==> src/rtl/mem_port_arbiter_pkg.sv <==
// arb_types: state and operation encodings for the memory port arbiter
package arb_types;

    typedef enum logic [1:0] {ARB_IDLE, ARB_SERVE_I, ARB_SERVE_D} arb_state_t;
    typedef enum logic {ARB_OP_READ, ARB_OP_WRITE} arb_op_t;

endpackage

==> src/rtl/rv32i_types.sv <==
// rv32i_types: shared RV32I word and byte-mask types
package rv32i_types;

    typedef logic [31:0] rv32i_word;
    typedef logic [3:0]  rv32i_mem_wmask;

endpackage

==> src/rtl/mem_port_arbiter.sv <==
// mem_port_arbiter: shares one multi-cycle memory port between fetch and data, data first with a fetch starvation guard
module mem_port_arbiter
    import rv32i_types::*;
    import arb_types::*;
#(
    parameter int unsigned STARVE_LIMIT = 4
) (
    input  logic           clk,
    input  logic           rst,
    input  logic           i_read,
    input  rv32i_word      i_addr,
    output rv32i_word      i_rdata,
    output logic           i_resp,
    input  logic           d_read,
    input  logic           d_write,
    input  rv32i_word      d_addr,
    input  rv32i_word      d_wdata,
    input  rv32i_mem_wmask d_wmask,
    output rv32i_word      d_rdata,
    output logic           d_resp,
    output logic           m_read,
    output logic           m_write,
    output rv32i_word      m_addr,
    output rv32i_word      m_wdata,
    output rv32i_mem_wmask m_wmask,
    input  rv32i_word      m_rdata,
    input  logic           m_resp
);

    localparam logic [3:0] LIMIT = 4'(STARVE_LIMIT);

    arb_state_t     state, state_nxt;
    arb_op_t        op, op_nxt;
    rv32i_word      addr, addr_nxt, wdata, wdata_nxt;
    rv32i_mem_wmask wmask, wmask_nxt;
    logic [3:0]     starve_cnt, starve_nxt;
    logic           d_pend, i_pend, d_win, busy, is_wr;

    // Arbitration in IDLE and completion in SERVE_x; the winner's request is captured for the whole transaction
    always_comb begin
        state_nxt  = state;
        op_nxt     = op;
        addr_nxt   = addr;
        wdata_nxt  = wdata;
        wmask_nxt  = wmask;
        starve_nxt = starve_cnt;
        d_pend     = d_read | d_write;
        i_pend     = i_read;
        d_win      = d_pend && (!i_pend || starve_cnt < LIMIT);
        case (state)
            ARB_IDLE: begin
                if (d_win) begin
                    state_nxt = ARB_SERVE_D;
                    op_nxt    = d_write ? ARB_OP_WRITE : ARB_OP_READ;
                    addr_nxt  = d_addr;
                    wdata_nxt = d_wdata;
                    wmask_nxt = d_wmask;
                    if (i_pend && starve_cnt < LIMIT) starve_nxt = starve_cnt + 4'd1;
                end else if (i_pend) begin
                    state_nxt  = ARB_SERVE_I;
                    op_nxt     = ARB_OP_READ;
                    addr_nxt   = i_addr;
                    wdata_nxt  = '0;
                    wmask_nxt  = '0;
                    starve_nxt = '0;
                end
            end
            default: if (m_resp) state_nxt = ARB_IDLE;
        endcase
    end

    // State, captured request and starvation counter; reset abandons any transaction in flight
    always_ff @(posedge clk or negedge rst) begin
        if (!rst) begin
            state      <= ARB_IDLE;
            op         <= ARB_OP_READ;
            addr       <= '0;
            wdata      <= '0;
            wmask      <= '0;
            starve_cnt <= '0;
        end else begin
            state      <= state_nxt;
            op         <= op_nxt;
            addr       <= addr_nxt;
            wdata      <= wdata_nxt;
            wmask      <= wmask_nxt;
            starve_cnt <= starve_nxt;
        end
    end

    // Memory side driven only from registered state, so requester inputs never reach m_* combinationally
    always_comb begin
        busy    = state != ARB_IDLE;
        is_wr   = op == ARB_OP_WRITE;
        m_read  = busy && !is_wr;
        m_write = busy && is_wr;
        m_addr  = busy ? addr : '0;
        m_wdata = m_write ? wdata : '0;
        m_wmask = m_write ? wmask : '0;
        i_resp  = state == ARB_SERVE_I && m_resp;
        d_resp  = state == ARB_SERVE_D && m_resp;
        i_rdata = m_rdata;
        d_rdata = m_rdata;
    end

endmodule
==> config.mk <==
export PLATFORM = asap7
export DESIGN_NAME = mem_port_arbiter
export DESIGN_NICKNAME = d
export VERILOG_FILES = /design/src/rtl/mem_port_arbiter_pkg.sv /design/src/rtl/rv32i_types.sv /design/src/rtl/mem_port_arbiter.sv
export SDC_FILE = /design/constraint.sdc
export NUM_CORES = 1
export LEC_CHECK = 0
export ABC_AREA = 1
export BUFFER_PORTS_ARGS = -buffer_cell BUFx2_ASAP7_75t_R
export CORE_MARGIN = 3
export CORE_UTILIZATION = 39
export CORNER = TC
export DETAILED_ROUTE_END_ITERATION = 16
export GPL_TIMING_DRIVEN = 0
export PLACE_DENSITY_LB_ADDON = 0.3
export REMOVE_ABC_BUFFERS = 1
export SLEW_MARGIN = 25
export SYNTH_ARGS = -nofsm -noshare
export SYNTH_HDL_FRONTEND = slang
export SYNTH_SLANG_ARGS = --single-unit
==> constraint.sdc <==
# times in ps, capacitances in fF
create_clock -name clk -period 624 [get_ports clk]
set_input_delay 31.2 -clock clk [delete_from_list [all_inputs] [get_ports clk]]
set_output_delay 31.2 -clock clk [all_outputs]
set_load 0.5 [all_outputs]
==> reports/summary.txt, run 1 <==
critical path type - flop to primary output
share of cells above drive strength 1 - 0.4700
Inserted Clock Buffers - 9
Pwr Total - 0.0008356 W
Final Max Slew Viols - 0
TNS Setup - 0 ps
Synth Cell Area - 66.86 um2
# diodes - 0
CP max FO - 18
f_max - 2846 MHz
CP endpoint - m_addr[11]
most instantiated cells after synthesis - NAND2x1, BUFx2, DFFASRHQNx1, AOI21x1, INVx1
WP data required - 593 ps
routed wire length - 2160 um
I/O Buffers - 177
reg2reg end - addr[27]
first drt pass iteration count - 4
post-synthesis cell type count - 20
Seq/Total Area, Yosys - 0.4252
total track usage - 0.07071
Area Growth Syn to Fin - 39.97%
IO Pins - 274
Worst Skew - 3.853 ps
Post-DP HPWL - 1707 um
core box area - 165.8 um2
Reg clk slew, reported paths - 25 ps
CTS sink cnt - 75
clk buf depth - 2
Mean Syn Cell Area - 0.1319 um2
CP arrival - 320 ps
leading area contributor after synthesis - DFFASRHQNx1
final worst slack - 272.6 ps
Die Wd - 19.09 um
Tightest Pin Transition - 217.0 ps
number of synthesis warnings - 1
R2R setup slack - 299 ps
latest clock arrival within the worst-skew pair - 63 ps
grt total ovfl - 0
routability cong. - 0.5288
# rows - 47
vias in the first global route - 5489
largest net degree at the start of global routing - 39
die area - 364.5 um2
Post-synth ARST share - 1.000
DRC violations left - 0
#FFs+latches synth - 75
Total Nets Final - 966
Rel. slew slack - 0.3219
final hold viol count - 0
RSZ-0062 raised after global routing - false
Max Cap Viol - 0
count leader, synth - NAND2x1
Lkg Pwr - 69.86 nW
R2R cell count - 6
clk root buf - BUFx4
VDD IR max - 2812 uV
largest cells by area after synthesis - DFFASRHQNx1, NAND2x1, AOI21x1
DRT antenna net count - 0
vias per cell - 5.857
setup violators final - 0
postcts setup bufs - 0
Worst setup EP type - primary output
fin crit share - 0.5631
Critical Path Source - state[0]
fin crit period - 351.4 ps
Worst Setup Start Kind - flop
Worst Hold Class - input pin to flop
global-route wire length before repair - 3190 um
initial core utilization - 0.4032
vias - 5424
main flop type after synthesis - DFFASRHQNx1
CTS tree - built
WL per Instance - 2.333 um
status - finished clean
Power Density - 8929 mW/mm2
worst r2r src - state[0]
H-Tree Depth - 3
gate count of the mapped netlist - 507
Die Height - 19.09 um
dpl ws - 316.0 ps
1st-iter DRT viols - 79
post-synth top area share - 0.4252
==> power by group <==
group | switching [W] | internal [W]
registers | 0.0000541 | 0.000226
clock network | 0.0000480 | 0.0000434
logic | 0.000242 | 0.000222
total | 0.000344 | 0.000492
==> state kept, by name, indices dropped and copies added, names as in the netlist <==
register and count:
state 2, wdata 32, wmask 4, addr 32, starve_cnt 4, is_wr 1
==> worst min path at each step <==
stage / startpoint / endpoint / slack, ps / cells after the start
2_1_floorplan: rst / addr[0] / 10 / 0
3_3_place_gp: d_addr[2] / addr[2] / 55 / 3
3_5_place_dp: rst / wdata[17] / 46 / 1
4_1_cts: i_addr[13] / addr[13] / 0.7 / 4
5_1_grt: i_addr[3] / addr[3] / -0.7 / 4
6_report: i_addr[10] / addr[10] / 3 / 4
==> metal layers <==
metal,wire (um),global-route usage,up-vias
M7,1,0,-
M6,98,0.02902,12
M5,157,0.02967,65
M4,453,0.07246,152
M3,750,0.1058,388
M2,699,0.1308,2743
M1,-,-,2064
==> layout make-up <==
class | count | area (um2)
flip-flops and latches | 75 | 28.43
tie cells | 75 | 3.281
repair buffers | 327 | 26.35
multi-input cells | 296 | 29.25
fillers | 871 | 72.24
inverters | 44 | 1.939
clock buffers | 14 | 1.516
well taps | 94 | 2.741
clock inverters | 1 | 0.08748
==> per-stage QoR <==
step	instance area [um2]	instances	hold slack [ps]	utilization
after global placement	78.54	761	54.84	0.4736
after detailed placement	82.14	776	46.11	0.4953
after CTS	92.93	917	0.7187	0.5604
after floorplan	62.90	490	10.04	-
final	93.59	926	2.665	0.5644
after global routing	93.59	926	-0.7034	0.5644
==> critical path: stages (launching register included) <==
cell and delay (ps):
DFFASRHQNx1 69, AND2x2 51, BUFx16f 35, BUFx16f 29, BUFx6f 27, NOR2x1 12
BUFx2 22
==> cells in the final DEF (no fill, tap or decap) <==
| master | synthesis | routed |
|---|---|---|
| BUFx3 | 5 | 1 |
| AO21x1 | 2 | 2 |
| NAND2x1 | 103 | 103 |
| OR2x2 | 1 | 1 |
| TIEHIx1 | 1 | 75 |
| BUFx4 | 0 | 9 |
| INVx2 | 1 | 1 |
| DFFASRHQNx1 | 75 | 75 |
| BUFx2 | 78 | 314 |
| INVx4 | 0 | 1 |
| NOR2x1 | 38 | 38 |
| BUFx6f | 5 | 6 |
| AOI21x1 | 66 | 66 |
| AND3x2 | 1 | 1 |
| BUFx8 | 0 | 1 |
| XOR2x2 | 1 | 1 |
| BUFx12f | 0 | 3 |
| AND2x2 | 39 | 39 |
| OAI21x1 | 37 | 37 |
| INVx1 | 43 | 43 |
| NOR2x2 | 4 | 4 |
| OA21x2 | 2 | 2 |
| AND3x1 | 2 | 2 |
| BUFx10 | 0 | 1 |
| BUFx16f | 0 | 6 |
==> cell families (layout without fill, tap and decap cells) <==
kind of cell | Yosys count | count (layout) | synth area share
AND/OR/NAND/NOR | 188 | 188 | 0.2497
other | 1 | 75 | 0.0006542
flip-flops | 75 | 75 | 0.4252
buffers and inverters | 135 | 386 | 0.1367
AO/OA/AOI/OAI | 107 | 107 | 0.1853
XOR/XNOR | 1 | 1 | 0.002399
==> repair_timing <==
action                    CTS  global route
hold endpoints to repair   97             9
gates resized for setup     0             0
hold buffers              126             9
No activity file was read; power rests on OpenSTA's default activity.
==> run 2: changes to the inputs <==
clock period = 330 ps   (was 624 ps; I/O delays follow)
==> run 2 against run 1 <==
Setup slack got worse by 250 ps. Sequential share of layout area down 1.8 points. Combinational power grew 97%. Wire length increased by 5.3%. Cell count rose by 8.5%. Non-clock buffer count grew 78. Final area grew 6.3%. First-iteration DRC count up 5.1%. Sequential power increased by 90%.
==> reports/summary.txt, run 2 (synthesized netlist as in run 1, its figures left out) <==
Final Max Slew Viols - 0
Total Nets Final - 1045
Post-DP HPWL - 1707 um
Worst Setup Start Kind - flop
Worst Skew - 3.927 ps
H-Tree Depth - 3
# rows - 47
critical path type - flop to primary output
R2R cell count - 6
WHS - 5.354 ps
routed wire length - 2274 um
biggest registers after layout - addr: 32 flops, wdata: 32 flops
# diodes - 0
TNS Setup - 0 ps
CP max FO - 16
reg2reg end - addr[27]
total track usage - 0.07170
most common cell after layout, fill and taps aside - BUFx2
Reg clk slew, reported paths - 25 ps
HP Start - i_addr[10]
share of cells above drive strength 1 - 0.5159
Rel. slew slack - 0.3182
DRT antenna net count - 0
initial core utilization - 0.4032
clk root buf - BUFx4
RSZ-0062 raised after global routing - false
I/O Buffers - 177
vias in the first global route - 5626
WL per Instance - 2.263 um
R2R setup slack - 36 ps
Die Wd - 19.09 um
WP data required - 314 ps
CTS tree - built
fill count - 817
Area Growth Syn to Fin - 48.84%
VDD IR max - 5399 uV
worst r2r src - state[0]
grt total ovfl - 0
Worst setup EP type - primary output
Max Cap Viol - 0
Tightest Pin Transition - 218.2 ps
largest net degree at the start of global routing - 39
Die Height - 19.09 um
f_max - 3290 MHz
die area - 364.5 um2
1st-iter DRT viols - 83
Worst Hold Class - input pin to flop
status - finished clean
routability cong. - 0.5288
vias - 5879
DRC violations left - 0
Inserted Clock Buffers - 9
CP endpoint - m_wdata[8]
Power Density - 16260 mW/mm2
Lkg Pwr - 75.49 nW
IO Pins - 274
most frequent cells in the layout - BUFx2, NAND2x1, DFFASRHQNx1, TIEHIx1, AOI21x1
vias per cell - 5.850
latest clock arrival within the worst-skew pair - 63 ps
first drt pass iteration count - 3
setup violators final - 0
core box area - 165.8 um2
CTS sink cnt - 75
global-route wire length before repair - 3238 um
fin crit period - 303.9 ps
final hold viol count - 0
Critical Path Source - state[0]
CP arrival - 287 ps
fin crit share - 0.9209
clk buf depth - 2
## run 2: changes by cell type in the layout (fill, tap and decap cells not counted), sizes merged
cell,delta
NOR2,+1
BUF,+78
## run 2: metal layers
metal	global-route usage	vias to the layer above	routed length [um]
M1	-	2223	-
M2	0.1301	3000	713
M3	0.1088	426	838
M4	0.07480	143	462
M5	0.02967	67	158
M6	0.02902	20	99
M7	0	-	2
## run 2: per-stage QoR
| stage | instances | cell area, um2 | setup slack (ps) | utilization | total power [W] |
|---|---|---|---|---|---|
| 2_1_floorplan | 490 | 62.90 | -156.9 | - | 0.001043 |
| 5_1_grt | 1005 | 99.52 | 11.21 | 0.6001 | 0.001691 |
| 4_1_cts | 951 | 95.47 | 8.448 | 0.5757 | 0.001598 |
| 3_5_place_dp | 776 | 82.14 | 26.90 | 0.4953 | 0.001327 |
| 3_3_place_gp | 761 | 78.54 | -229.7 | 0.4736 | 0.001245 |
| 6_report | 1005 | 99.52 | 26.09 | 0.6001 | 0.001618 |
## run 2: cell type report
type,count,area [um2],area share
Sequential cell,75,28.43,0.2857
Inverter,44,1.939,0.01948
Tie cell,75,3.281,0.03296
Timing Repair Buffer,405,32.05,0.3220
Multi-Input combinational cell,297,29.48,0.2962
Clock inverter,1,0.08748,0.0008790
Tap cell,94,2.741,0.02754
Clock buffer,14,1.516,0.01524
## run 2: where the power goes
part	total (W)	internal (W)	switching, W
logic	0.000913	0.000443	0.000470
clock network	0.000174	0.0000820	0.0000915
registers	0.000531	0.000428	0.000103
total	0.00162	0.000953	0.000664
## run 2: worst min path at each step
stage	endpoint	slack, ps	cells past startpoint
floorplan	addr[0]	-5	0
global placement	i_rdata[4]	33	0
detailed placement	wdata[17]	31	1
CTS	wdata[18]	-28	3
global route	addr[20]	2	5
finish	addr[10]	5	5
## run 2: repair_timing
action                                 in CTS  in global routing
resized for setup                           1                  2
setup endpoints to repair                   5                 26
hold buffers                              160                 48
setup buffers                               0                  6
cloned                                      0                  1
pin swaps                                   0                  2
endpoints found under the hold margin      99                 42
## run 2: worst max-delay path: stages, from the launching register on
cell and delay (ps):
DFFASRHQNx1 75, AND2x6 39, NOR2x1 30, BUFx6f 32, AND2x2 24, BUFx2 18
